<file path="src/rtl/daq_controller.sv">
// daq_controller: acquisition sequencer for the muon DAQ event path.
// It turns raw trigger edges into qualified capture pulses, waits for each
// event to be stored, applies a programmable holdoff, and keeps accepted-event
// and lost-trigger counters plus a sticky timeout flag.
module daq_controller #(
  parameter int unsigned TIMEOUT   = 4096,
  parameter int unsigned HOLDOFF_W = 16
) (
  input  logic                 clk,
  input  logic                 aresetn,
  input  logic [7:0]           cmd,
  input  logic                 cmd_valid,
  input  logic                 trig_i,
  input  logic                 event_saved_i,
  input  logic                 full_i,
  input  logic [HOLDOFF_W-1:0] holdoff_i,
  output logic                 trig_o,
  output logic                 armed_o,
  output logic                 busy_o,
  output logic                 timeout_o,
  output logic [31:0]          evt_count_o,
  output logic [15:0]          lost_count_o
);

  localparam int unsigned TMO_W = (TIMEOUT > 1) ? $clog2(TIMEOUT) : 1;
  localparam logic [TMO_W-1:0] TMO_LAST = TMO_W'(TIMEOUT - 1);

  typedef enum logic [1:0] {
    S_IDLE    = 2'd0,
    S_ARMED   = 2'd1,
    S_CAPTURE = 2'd2,
    S_HOLDOFF = 2'd3
  } state_e;

  typedef enum logic [7:0] {
    CMD_ARM    = 8'h01,
    CMD_DISARM = 8'h02,
    CMD_SINGLE = 8'h03,
    CMD_CLEAR  = 8'h04
  } cmd_e;

  state_e                 state_q, state_d;
  logic                   trig_q;
  logic                   single_q, single_d;
  logic                   disarm_pend_q, disarm_pend_d;
  logic [TMO_W-1:0]       tmo_q, tmo_d;
  logic [HOLDOFF_W-1:0]   hold_q, hold_d;
  logic [31:0]            evt_q, evt_d;
  logic [15:0]            lost_q, lost_d;
  logic                   timeout_q, timeout_d;
  logic                   trig_out_q, trig_out_d;
  logic                   armed_q, busy_q;

  logic trig_edge;
  logic is_arm, is_disarm, is_single, is_clear;
  logic evt_inc, lost_inc;

  assign trig_edge = trig_i & ~trig_q;
  assign is_arm    = cmd_valid && (cmd == CMD_ARM);
  assign is_disarm = cmd_valid && (cmd == CMD_DISARM);
  assign is_single = cmd_valid && (cmd == CMD_SINGLE);
  assign is_clear  = cmd_valid && (cmd == CMD_CLEAR);

  // Next-state, counter and pulse computation for one clock cycle.
  always_comb begin
    state_d       = state_q;
    single_d      = single_q;
    disarm_pend_d = disarm_pend_q;
    tmo_d         = tmo_q;
    hold_d        = hold_q;
    timeout_d     = timeout_q;
    trig_out_d    = 1'b0;
    evt_inc       = 1'b0;
    lost_inc      = 1'b0;

    case (state_q)
      S_IDLE: begin
        if (is_arm) begin
          state_d  = S_ARMED;
          single_d = 1'b0;
        end else if (is_single) begin
          state_d  = S_ARMED;
          single_d = 1'b1;
        end
      end
      S_ARMED: begin
        // DISARM suppresses any edge seen in the same cycle.
        if (is_disarm) begin
          state_d = S_IDLE;
        end else begin
          if (is_arm)         single_d = 1'b0;
          else if (is_single) single_d = 1'b1;
          if (trig_edge) begin
            if (full_i) begin
              lost_inc = 1'b1;
            end else begin
              trig_out_d = 1'b1;
              state_d    = S_CAPTURE;
              tmo_d      = '0;
            end
          end
        end
      end
      S_CAPTURE: begin
        lost_inc = trig_edge;
        if (is_disarm) disarm_pend_d = 1'b1;
        if (event_saved_i) begin
          evt_inc = 1'b1;
          if (single_q || disarm_pend_q || is_disarm) begin
            state_d = S_IDLE;
          end else if (holdoff_i == '0) begin
            state_d = S_ARMED;
          end else begin
            state_d = S_HOLDOFF;
            hold_d  = holdoff_i;
          end
        end else if (tmo_q == TMO_LAST) begin
          timeout_d = 1'b1;
          state_d   = S_IDLE;
        end else begin
          tmo_d = tmo_q + 1'b1;
        end
      end
      S_HOLDOFF: begin
        lost_inc = trig_edge;
        if (is_disarm) begin
          state_d = S_IDLE;
        end else if (hold_q <= HOLDOFF_W'(1)) begin
          state_d = S_ARMED;
        end else begin
          hold_d = hold_q - 1'b1;
        end
      end
      default: state_d = S_IDLE;
    endcase

    if (state_d == S_IDLE) disarm_pend_d = 1'b0;

    evt_d  = evt_inc ? (evt_q + 32'd1) : evt_q;
    lost_d = (lost_inc && (lost_q != '1)) ? (lost_q + 16'd1) : lost_q;

    // CLEAR overrides any increment or timeout raised in the same cycle.
    if (is_clear) begin
      evt_d     = '0;
      lost_d    = '0;
      timeout_d = 1'b0;
    end
  end

  // State, counters and registered output decodes.
  always_ff @(posedge clk or negedge aresetn) begin
    if (!aresetn) begin
      state_q       <= S_IDLE;
      trig_q        <= 1'b0;
      single_q      <= 1'b0;
      disarm_pend_q <= 1'b0;
      tmo_q         <= '0;
      hold_q        <= '0;
      evt_q         <= '0;
      lost_q        <= '0;
      timeout_q     <= 1'b0;
      trig_out_q    <= 1'b0;
      armed_q       <= 1'b0;
      busy_q        <= 1'b0;
    end else begin
      state_q       <= state_d;
      trig_q        <= trig_i;
      single_q      <= single_d;
      disarm_pend_q <= disarm_pend_d;
      tmo_q         <= tmo_d;
      hold_q        <= hold_d;
      evt_q         <= evt_d;
      lost_q        <= lost_d;
      timeout_q     <= timeout_d;
      trig_out_q    <= trig_out_d;
      armed_q       <= (state_d == S_ARMED);
      busy_q        <= (state_d == S_CAPTURE) || (state_d == S_HOLDOFF);
    end
  end

  assign trig_o       = trig_out_q;
  assign armed_o      = armed_q;
  assign busy_o       = busy_q;
  assign timeout_o    = timeout_q;
  assign evt_count_o  = evt_q;
  assign lost_count_o = lost_q;

endmodule

</file>
<file path="config.mk">
export PLATFORM = ihp-sg13g2
export DESIGN_NAME = daq_controller
export DESIGN_NICKNAME = d
export VERILOG_FILES = /design/src/rtl/daq_controller.sv
export SDC_FILE = /design/constraint.sdc
export NUM_CORES = 1
export LEC_CHECK = 0
export ABC_AREA = 1
export BUFFER_PORTS_ARGS = -buffer_cell sg13g2_buf_2
export CAP_MARGIN = 20
export CORE_ASPECT_RATIO = 1.2
export CORE_MARGIN = 24
export CORE_UTILIZATION = 43
export CTS_CLUSTER_DIAMETER = 40
export CTS_CLUSTER_SIZE = 5
export DETAILED_ROUTE_END_ITERATION = 16
export GPL_TIMING_DRIVEN = 1
export SYNTH_ARGS = -nofsm -noshare
export SYNTH_HDL_FRONTEND = slang
export SYNTH_SLANG_ARGS = --single-unit
</file>
<file path="constraint.sdc">
create_clock -name clk -period 3.5 [get_ports clk]
set_clock_uncertainty 0.05 [all_clocks]
set_input_delay 0.175 -clock clk [delete_from_list [all_inputs] [get_ports clk]]
set_output_delay 0.175 -clock clk [all_outputs]
set_load 0.02 [all_outputs]
</file>
==> results of run 1 <==
-- worst paths after layout --
check                           cells after the start  slack (ns)              end  startpoint
worst max-delay path                               17        1.33        hold_q[1]    tmo_q[0]
worst min-delay path                                3        0.03         single_q      cmd[1]
worst max register to register                     17        1.33        hold_q[1]    tmo_q[0]
worst min register to register                      2        0.24         tmo_q[2]    tmo_q[2]
max in group asynchronous                           6        2.12  evt_count_o[16]     aresetn
min in group asynchronous                           2        0.37         single_q     aresetn
-- state kept, by name, summed over array words and instances, names as in the netlist --
| name | cells |
|---|---|
| evt_count_o | 32 |
| timeout_o | 1 |
| lost_count_o | 16 |
| tmo_q | 12 |
| hold_q | 16 |
| busy_o | 1 |
| state_q | 1 |
| armed_o | 1 |
| disarm_pend_q | 1 |
| single_q | 1 |
| trig_o | 1 |
| trig_q | 1 |
-- cell usage after synthesis, types with 3 or more instances --
cell type         n  area share [%]
sg13g2_nor2b_1   16             1.9
sg13g2_a21oi_1   28             3.3
sg13g2_a21o_1     3            0.49
sg13g2_nand3_1   19             2.2
sg13g2_dfrbpq_1  84              53
sg13g2_nand3b_1   3            0.49
sg13g2_a22oi_1    3            0.42
sg13g2_inv_1     64             4.5
sg13g2_xnor2_1    3            0.56
sg13g2_nand2b_1   5            0.58
sg13g2_nand2_2   14             2.0
sg13g2_nor2_2     7            0.98
sg13g2_buf_1      8            0.74
sg13g2_nand4_1   11             1.5
sg13g2_nand2_1   56             5.2
sg13g2_nor4_1    13             1.8
sg13g2_o21ai_1   41             4.8
sg13g2_nor3_1    44             5.1
sg13g2_nor3_2     3            0.63
sg13g2_nor2_1    83             7.7
-- metal layers --
layer / part of all wire [%] / GRT usage, % / up-vias
Metal1: - / - / 2039
Metal2: 55 / 16.1 / 1729
Metal3: 43 / 9.85 / 83
Metal4: 2.3 / 0 / 0
Metal5: 0 / 0 / -
-- repair_timing --
item,in CTS,in global routing
setup buffers,0,0
hold endpoints to repair,1,1
hold buffers,1,1
-- kinds of logic after synthesis --
group,after synthesis,synth area share (%)
compound gates,77,9.29
xor+xnor,4,0.743
buf+inv,80,6.43
flops,84,52.7
mux,1,0.232
simple gates,278,30.6
-- metrics by stage --
stage	power, mW	utilization, %	cells
2_1_floorplan	2.14	-	524
3_3_place_gp	2.29	48.8	618
3_5_place_dp	2.31	48.8	618
4_1_cts	3.32	53.5	648
5_1_grt	3.46	53.6	649
6_report	3.30	53.6	649
-- worst register-to-register path: stages (launching register included) --
cell	delay, ns
sg13g2_dfrbpq_1	0.20
sg13g2_nand2_2	0.08
sg13g2_nor2_1	0.08
sg13g2_nand2_2	0.08
sg13g2_nor2_2	0.10
sg13g2_nand2_2	0.08
sg13g2_nor2_2	0.08
sg13g2_nand2_2	0.07
sg13g2_nor2_2	0.08
sg13g2_nand2_2	0.07
sg13g2_nor2_2	0.10
sg13g2_nand2_2	0.06
sg13g2_nand2_2	0.06
sg13g2_nand3_1	0.17
sg13g2_nand2_2	0.13
sg13g2_buf_1	0.17
sg13g2_buf_1	0.20
sg13g2_mux2_1	0.19
-- final cells by class --
class / count / area share [%]
Timing Repair Buffer: 109 / 10.1
Clock inverter: 12 / 0.691
Inverter: 67 / 3.95
Multi-Input combinational cell: 360 / 33.8
Clock buffer: 17 / 7.93
Sequential cell: 84 / 43.5
-- layout by cell type (no fill, tap or decap), types with 3 or more instances in the layout --
| cell type | count |
|---|---|
| sg13g2_nand4_1 | 11 |
| sg13g2_a21o_1 | 3 |
| sg13g2_buf_2 | 81 |
| sg13g2_nor4_1 | 13 |
| sg13g2_nand3b_1 | 3 |
| sg13g2_a21oi_1 | 28 |
| sg13g2_nand2_2 | 14 |
| sg13g2_xnor2_1 | 3 |
| sg13g2_dfrbpq_1 | 84 |
| sg13g2_nor3_1 | 44 |
| sg13g2_o21ai_1 | 41 |
| sg13g2_nor3_2 | 3 |
| sg13g2_nand3_1 | 19 |
| sg13g2_nand2_1 | 56 |
| sg13g2_nor2_1 | 83 |
| sg13g2_a22oi_1 | 3 |
| sg13g2_nor2b_1 | 16 |
| sg13g2_nor2_2 | 7 |
| sg13g2_inv_1 | 76 |
| sg13g2_nand2b_1 | 5 |
| sg13g2_buf_16 | 16 |
| sg13g2_buf_1 | 26 |
-- report_power, final --
group	internal (mW)	switching (mW)
sequential	1.58	0.103
combinational	0.229	0.385
clock	0.694	0.308
total	2.51	0.795
==> flow_summary.rst, run 1 <==
.. list-table::
   :header-rows: 1

   * - Metric
     - Value
   * - Status
     - finished with violations
   * - Failing checks
     - max-fanout violations
   * - Routed length on Metal2
     - 8470 um
   * - Shortest period the worst path allows
     - 2.17 ns
   * - Total number of yosys warnings
     - 1
   * - Setup crit start kind
     - register
   * - Weighted congestion at the end of routability-driven global placement
     - 0.524
   * - Count of vias placed by the detailed router
     - 3,851
   * - Required time at the worst-slack endpoint
     - 3.63 ns
   * - Ratio of final minimum period to clock period
     - 62.0%
   * - Max FO, Critical Path
     - 8
   * - 1st-iter DRT viols
     - 241
   * - HPWL after detailed placement
     - 12,400 um
   * - RSZ-0062 raised after global routing
     - false
   * - Number of sinks driven by the clock tree
     - 84
   * - Setup_tns
     - 0 ns
   * - # setup viols final
     - 0
   * - Wire length per cell
     - 23.8 um
   * - Most numerous cell on the critical path
     - sg13g2_nand2_2
   * - Number of gates resized after CTS
     - 0
   * - Slowest stage cell, crit path
     - sg13g2_dfrbpq_1
   * - Tightest Pin Transition
     - 0.461 ns
   * - Clock transition time at the flip-flop clock pins of the worst setup and hold paths
     - 0.03 ns
   * - Die height
     - 196 um
   * - Wire length of the first global-routing pass
     - 24,600 um
   * - H-tree level count
     - 4
   * - Max Clock Freq
     - 461 MHz
   * - Dominant register cell in the synthesized netlist
     - sg13g2_dfrbpq_1
   * - CTS tree
     - built
   * - Max-slew violation count
     - 0
   * - Total Routed Length
     - 15,500 um
   * - Part of the Yosys area used for sequential elements
     - 52.7%
   * - Clock latency at the later pin of the worst-skew pair
     - 0.30 ns
   * - Num tapcells
     - 0
   * - Share of post-route cells with drive strength above 1
     - 19.6%
   * - Number of max-fanout violations in the final report
     - 1
   * - Top-level I/O count
     - 82
   * - Critical path start-end classification
     - register to register
   * - Total power per unit cell area
     - 349 nW/um^2
   * - Number of global-route vias before repair
     - 3,847
   * - Cells along the critical path
     - nand2_2 -> nor2_1 -> nand2_2 -> nor2_2 -> nand2_2 -> nor2_2 -> nand2_2 -> nor2_2 -> nand2_2 -> nor2_2 -> nand2_2 -> nand2_2 -> nand3_1 -> nand2_2 -> buf_1 -> buf_1 -> mux2_1
   * - Number of antenna-violating nets in the routed design
     - 0
   * - Clock root buffer master
     - sg13g2_buf_8
   * - Total core area
     - 17,700 um^2
   * - Count of different cell masters after synthesis
     - 30
   * - CTS Buf Count
     - 17
   * - Wire length on Metal3
     - 6630 um
   * - Design Area, Final
     - 9450 um^2
   * - Number of port buffers
     - 81
   * - Slew Limit Headroom
     - 81.6%
   * - Maximum number of pins on one net before global-route repair
     - 17
   * - Initial Utilization
     - 44.3%
   * - Die ar.
     - 33,500 um^2
   * - Endpoint kind of the worst setup timing path
     - register
   * - Die width
     - 171 um
   * - Number of max-capacitance violations reported
     - 0
   * - Multi-input gate area
     - 3190 um^2
   * - Final hold slack
     - 0.0336 ns
   * - Vias per cell
     - 5.93
   * - Standard-cell rows
     - 38
   * - Number of optimization iterations in the first detailed-route pass
     - 4
   * - HP Class
     - input port to register
   * - Arrival time of the worst setup path
     - 2.30 ns
   * - Buffers plus inverters on the worst setup path
     - 2
   * - Final-layout fill cell count
     - 1,020
   * - Static Leak
     - 560 nW
   * - Tot GR Track Use
     - 6.34%
   * - Initial antenna violation count
     - 0
   * - Mean area per synthesized cell
     - 14.9 um^2
   * - Cell class contributing the biggest share of worst-path delay
     - simple AND/OR/NAND/NOR gates
   * - Nets in the synthesized netlist
     - 554
   * - Aggregate global routing overflow
     - 0
   * - Metal4 routed WL
     - 363 um
   * - Worst path max stage delay
     - 0.20 ns
   * - Sequential cell area in the final layout
     - 4120 um^2
   * - Placement-stage worst setup slack
     - 1.35 ns
   * - Diode count
     - 0
   * - Final hold violation count
     - 0
   * - Crit path setup slack, layout
     - 1.33 ns
   * - Summed instance area of the synthesized netlist
     - 7810 um^2
   * - Total number of nets in the final design
     - 669
   * - Cell area reported after detailed placement
     - 8610 um^2
   * - Number of storage elements in the synthesis netlist
     - 84
   * - Area grow syn2layout
     - 21.0%
   * - Max rail drop VDD
     - 4.73 mV
   * - Number of instances in the synthesized netlist
     - 524
   * - Detailed-route DRC error count
     - 0
   * - Maximum root-to-sink buffer count
     - 2
No activity file was read; power rests on OpenSTA's default activity.
==> run 2, diff against run 1 <==
clock period = 2.2 ns   (was 3.5 ns; I/O delays follow)
==> flow_summary.rst, run 2 (synthesis results as in run 1) <==
.. list-table::
   :header-rows: 1

   * - Metric
     - Value
   * - Status
     - finished with violations
   * - Failing checks
     - max-fanout violations
   * - Endpoint kind of the worst setup timing path
     - register
   * - Tot GR Track Use
     - 6.43%
   * - Max FO, Critical Path
     - 8
   * - Die ar.
     - 33,500 um^2
   * - Clock transition time at the flip-flop clock pins of the worst setup and hold paths
     - 0.03 ns
   * - Die height
     - 196 um
   * - Count of vias placed by the detailed router
     - 3,862
   * - Ratio of final minimum period to clock period
     - 91.8%
   * - Commonest cells after routing, fill and taps aside
     - sg13g2_dfrbpq_1 (84), sg13g2_nor2_1 (83), sg13g2_buf_2 (83)
   * - Crit path setup slack, layout
     - 0.181 ns
   * - RSZ-0062 raised after global routing
     - false
   * - Placement-stage worst setup slack
     - 0.206 ns
   * - Initial Utilization
     - 44.3%
   * - Number of sinks driven by the clock tree
     - 84
   * - CTS tree
     - built
   * - Number of optimization iterations in the first detailed-route pass
     - 4
   * - Setup_tns
     - 0 ns
   * - Total core area
     - 17,700 um^2
   * - Max-slew violation count
     - 0
   * - Critical path start-end classification
     - register to register
   * - Slew Limit Headroom
     - 85.7%
   * - Aggregate global routing overflow
     - 0
   * - Maximum root-to-sink buffer count
     - 2
   * - Weighted congestion at the end of routability-driven global placement
     - 0.518
   * - Clock latency at the later pin of the worst-skew pair
     - 0.29 ns
   * - Tightest Pin Transition
     - 0.359 ns
   * - Wire length of the first global-routing pass
     - 24,800 um
   * - Total power per unit cell area
     - 547 nW/um^2
   * - CTS Buf Count
     - 17
   * - Clock root buffer master
     - sg13g2_buf_8
   * - Number of flip-flops under the largest register name
     - 32
   * - Total Routed Length
     - 15,600 um
   * - Total number of nets in the final design
     - 683
   * - H-tree level count
     - 4
   * - Num tapcells
     - 0
   * - HPWL after detailed placement
     - 12,400 um
   * - Die width
     - 171 um
   * - Area grow syn2layout
     - 23.3%
   * - Standard-cell rows
     - 38
   * - Initial antenna violation count
     - 0
   * - 1st-iter DRT viols
     - 163
   * - Max rail drop VDD
     - 13.7 mV
   * - HP Class
     - input port to register
   * - # setup viols final
     - 0
   * - Share of post-route cells with drive strength above 1
     - 19.5%
   * - Number of max-capacitance violations reported
     - 0
   * - Max Clock Freq
     - 495 MHz
   * - Static Leak
     - 555 nW
   * - Final hold violation count
     - 0
   * - Number of antenna-violating nets in the routed design
     - 0
   * - Required time at the worst-slack endpoint
     - 2.32 ns
   * - Detailed-route DRC error count
     - 0
   * - Diode count
     - 0
   * - Number of max-fanout violations in the final report
     - 1
   * - Maximum number of pins on one net before global-route repair
     - 17
   * - Wire length per cell
     - 23.6 um
   * - Most common cell after layout, fill and taps aside
     - sg13g2_dfrbpq_1
   * - Top-level I/O count
     - 82
   * - Setup crit start kind
     - register
   * - Arrival time of the worst setup path
     - 2.14 ns
   * - Number of global-route vias before repair
     - 3,854
   * - Number of gates resized after CTS
     - 0
   * - Vias per cell
     - 5.83
   * - Number of port buffers
     - 81
   * - Shortest period the worst path allows
     - 2.02 ns
run 2: changes by cell type in the layout (fill, tap and decap cells not counted), sizes merged:
cell,delta
buf,+6
dlygate4sd3,+8
run 2: path summary, 6_finish.rpt:
check / end / start / slack, ns / depth (start not counted)
hold reg to reg: timeout_o / timeout_o / 0.24 / 2
max in group asynchronous: evt_count_o[19] / aresetn / 1.18 / 4
setup / recovery: hold_q[13] / tmo_q[0] / 0.18 / 18
hold / removal: hold_q[6] / holdoff_i[6] / 0.02 / 3
min in group asynchronous: tmo_q[11] / aresetn / 0.37 / 2
setup reg to reg: hold_q[13] / tmo_q[0] / 0.18 / 18
run 2: layout make-up:
type	instances	area, um^2
multi-input cells	360	3190
fillers	1013	8020
flip-flops and latches	84	4120
clock inverters	12	65.3
inverters	67	374
repair buffers	123	1130
clock buffers	17	749
run 2: what timing repair did:
item,in CTS,in global routing
hold endpoints to repair,10,0
setup endpoints to repair,0,3
setup buffers,0,3
hold buffers,10,0
run 2: report_power, final:
part | internal [mW] | total, mW | switching [mW]
registers | 2.52 | 2.69 | 0.168
clock network | 1.10 | 1.59 | 0.488
logic | 0.386 | 0.993 | 0.607
run 2: through the flow:
step                instance area, um^2  util, %  hold slack (ns)  std cells  power [mW]
floorplan                          7810        -           0.0922        524        3.40
global placement                   8630     48.9            0.168        621        3.66
detailed placement                 8630     48.9            0.167        621        3.67
CTS                                9610     54.4          0.00347        660        5.30
global route                       9630     54.6          0.00394        663        5.51
finish                             9630     54.6           0.0173        663        5.27
run 2: per-layer routing:
metal,global-route usage (%),share of wire [%],wire [um],up-vias
Metal3,9.58,42,6560,77
Metal4,0.0131,2.2,350,0
Metal5,0,0,0,-
Metal2,16.8,56,8730,1720
Metal1,-,-,-,2065
run 2: critical path, cell delays in order, from the launching register on:
cell,delay (ns)
sg13g2_dfrbpq_1,0.21
sg13g2_nand2_2,0.09
sg13g2_nor2_1,0.08
sg13g2_nand2_2,0.08
sg13g2_nor2_2,0.10
sg13g2_nand2_2,0.08
sg13g2_nor2_2,0.07
sg13g2_nand2_2,0.07
sg13g2_nor2_2,0.08
sg13g2_nand2_2,0.07
sg13g2_nor2_2,0.10
sg13g2_nand2_2,0.06
sg13g2_nand2_2,0.05
sg13g2_nand3_1,0.17
sg13g2_nand2_2,0.13
sg13g2_buf_2,0.14
sg13g2_inv_2,0.07
sg13g2_o21ai_1,0.07
sg13g2_a21o_1,0.13
==> run 3, diff against run 2 <==
clock period = 2.1 ns   (was 2.2 ns; I/O delays follow)
==> flow_summary.rst, run 3 (synthesis results as in run 1) <==
.. list-table::
   :header-rows: 1

   * - Metric
     - Value
   * - Slowest stage cell, crit path
     - sg13g2_dfrbpq_1
   * - Total Routed Length
     - 15,800 um
   * - RSZ-0062 raised after global routing
     - true
   * - Total number of nets in the final design
     - 689
   * - Part of the power in the clock network
     - 30.1%
   * - Clock transition time at the flip-flop clock pins of the worst setup and hold paths
     - 0.03 ns
   * - Commonest cells after routing, fill and taps aside
     - sg13g2_dfrbpq_1 (84), sg13g2_nor2_1 (83), sg13g2_buf_2 (83)
   * - Post-route non-filler standard cell count
     - 669
   * - Share of power burned in registers
     - 50.5%
   * - Final standard cell utilization of the core
     - 54.8%
   * - Final hold slack
     - 0.0138 ns
   * - Cell class contributing the biggest share of worst-path delay
     - simple AND/OR/NAND/NOR gates
   * - Cells along the critical path
     - inv_4 -> nor2_2 -> nand2_2 -> nor3_2 -> nand4_1 -> buf_2 -> nor3_2 -> nand4_1 -> nor3_2 -> nand4_1 -> nand2_1 -> nand2_2 -> nor2b_2
   * - Number of flip-flops under the largest register name
     - 32
   * - Max Clock Freq
     - 512 MHz
   * - Number of placed instances with taps included
     - 621
   * - Wire length on Metal3
     - 6560 um
   * - Number of sinks driven by the clock tree
     - 84
   * - Worst path max stage delay
     - 0.24 ns
   * - Initial Utilization
     - 44.3%
   * - Max rail drop VDD
     - 5.60 mV
   * - Standard-cell rows
     - 38
   * - Required time at the worst-slack endpoint
     - 2.22 ns
   * - Net switching power of the design
     - 1.35 mW
   * - HPWL after detailed placement
     - 12,300 um
   * - Number of optimization iterations in the first detailed-route pass
     - 4
   * - Routed length on Metal2
     - 8900 um
   * - Slew Limit Headroom
     - 86.5%
   * - CTS tree
     - built
   * - Endpoint kind of the worst setup timing path
     - register
   * - Critical path start-end classification
     - register to register
   * - Count of vias placed by the detailed router
     - 3,875
   * - Tot GR Track Use
     - 6.30%
   * - Total core area
     - 17,700 um^2
   * - Max-slew violation count
     - 0
   * - Shortest period the worst path allows
     - 1.95 ns
   * - Die ar.
     - 33,500 um^2
   * - Final hold violation count
     - 0
   * - Wire length per cell
     - 23.6 um
   * - 1st-iter DRT viols
     - 266
   * - HP Class
     - input port to register
   * - Max FO, Critical Path
     - 5
   * - Placement-stage worst setup slack
     - 0.139 ns
   * - Num tapcells
     - 0
   * - Wire length of the first global-routing pass
     - 24,700 um
   * - Number of port buffers
     - 81
   * - Maximum number of pins on one net before global-route repair
     - 17
   * - Total power per unit cell area
     - 576 nW/um^2
   * - Number of max-capacitance violations reported
     - 0
   * - Aggregate global routing overflow
     - 0
   * - Top-level I/O count
     - 82
   * - Diode count
     - 0
   * - Setup crit start kind
     - register
   * - Weighted congestion at the end of routability-driven global placement
     - 0.519
   * - Most common cell after layout, fill and taps aside
     - sg13g2_dfrbpq_1
   * - Maximum root-to-sink buffer count
     - 2
   * - Buffers plus inverters on the worst setup path
     - 2
   * - Final Total Pwr
     - 5.58 mW
   * - Die width
     - 171 um
   * - Final-layout fill cell count
     - 981
   * - Failing checks
     - max-fanout violations
   * - CTS Buf Count
     - 17
   * - Number of antenna-violating nets in the routed design
     - 0
   * - Clock latency at the later pin of the worst-skew pair
     - 0.29 ns
   * - Crit path setup slack, layout
     - 0.146 ns
   * - Static Leak
     - 554 nW
   * - Int Pwr
     - 4.23 mW
   * - Arrival time of the worst setup path
     - 2.08 ns
   * - Clock root buffer master
     - sg13g2_buf_8
   * - Switching part of the total power
     - 24.2%
   * - H-tree level count
     - 4
   * - Combinational group share of total power
     - 19.4%
   * - Detailed-route DRC error count
     - 0
   * - Ratio of final minimum period to clock period
     - 93.0%
   * - Number of global-route vias before repair
     - 3,837
   * - Status
     - finished with violations
   * - Tightest Pin Transition
     - 0.339 ns
   * - Initial antenna violation count
     - 0
   * - Metal4 routed WL
     - 300 um
   * - # setup viols final
     - 0
   * - Area grow syn2layout
     - 23.8%
   * - Number of max-fanout violations in the final report
     - 1
   * - Die height
     - 196 um
   * - Vias per cell
     - 5.79
   * - Share of post-route cells with drive strength above 1
     - 19.4%
==> run 3: cell count changes in the layout (fill, tap and decap cells not counted), sizes merged <==
| cell | delta |
|---|---|
| buf | +7 |
| dlygate4sd3 | -1 |
==> run 3: layout make-up <==
class                      instances  area, um^2  share of cell area (%)
sequential                        84        4120                    42.5
multi-input combinational        360        3190                    33.0
timing repair buffer             129        1180                    12.2
clock buffer                      17         749                    7.75
inverter                          67         374                    3.86
clock inverter                    12        65.3                   0.675
==> run 3: repair_timing <==
action | CTS | global route
setup buffers | 0 | 10
gates resized for setup | 0 | 1
setup endpoints to repair | 0 | 26
hold buffers | 9 | 0
hold endpoints to repair | 10 | 0
==> run 3: worst register-to-register path, stage by stage, from the launching register on <==
cell and delay [ns]:
sg13g2_dfrbpq_1 0.24, sg13g2_inv_4 0.06, sg13g2_nor2_2 0.10, sg13g2_nand2_2 0.12, sg13g2_nor3_2 0.18, sg13g2_nand4_1 0.16
sg13g2_buf_2 0.12, sg13g2_nor3_2 0.13, sg13g2_nand4_1 0.18, sg13g2_nor3_2 0.17, sg13g2_nand4_1 0.16, sg13g2_nand2_1 0.08
sg13g2_nand2_2 0.06, sg13g2_nor2b_2 0.05
==> run 3: worst paths after layout <==
check | from | endpoint | slack, ns | depth (start not counted)
max | busy_o | evt_count_o[27] | 0.15 | 13
min | holdoff_i[6] | hold_q[6] | 0.01 | 3
max reg2reg | busy_o | evt_count_o[27] | 0.15 | 13
min reg2reg | hold_q[11] | hold_q[11] | 0.24 | 2
max in group asynchronous | aresetn | lost_count_o[7] | 1.01 | 5
min in group asynchronous | aresetn | hold_q[1] | 0.36 | 2
==> run 3: metrics by stage <==
step | TNS, ns | instance area [um^2]
after floorplan | 0 | 7810
after global placement | 0 | 8630
after detailed placement | 0 | 8630
after CTS | 0 | 9590
after global routing | -0.213 | 9670
final | 0 | 9670
==> run 3: power groups by stage <==
stage / sequential (mW) / combinational (mW) / clock [mW]
after floorplan: 2.84 / 0.724 / 0
after global placement: 2.83 / 1.00 / 0
after detailed placement: 2.84 / 1.02 / 0
after CTS: 2.82 / 1.03 / 1.70
after global routing: 2.85 / 1.21 / 1.76
final: 2.82 / 1.08 / 1.68
==> run 3: metal layers <==
metal	part of all wire, %	GRT usage (%)
Metal2	56	16.5
Metal3	42	9.31
Metal4	1.9	0.170
Metal5	0	0
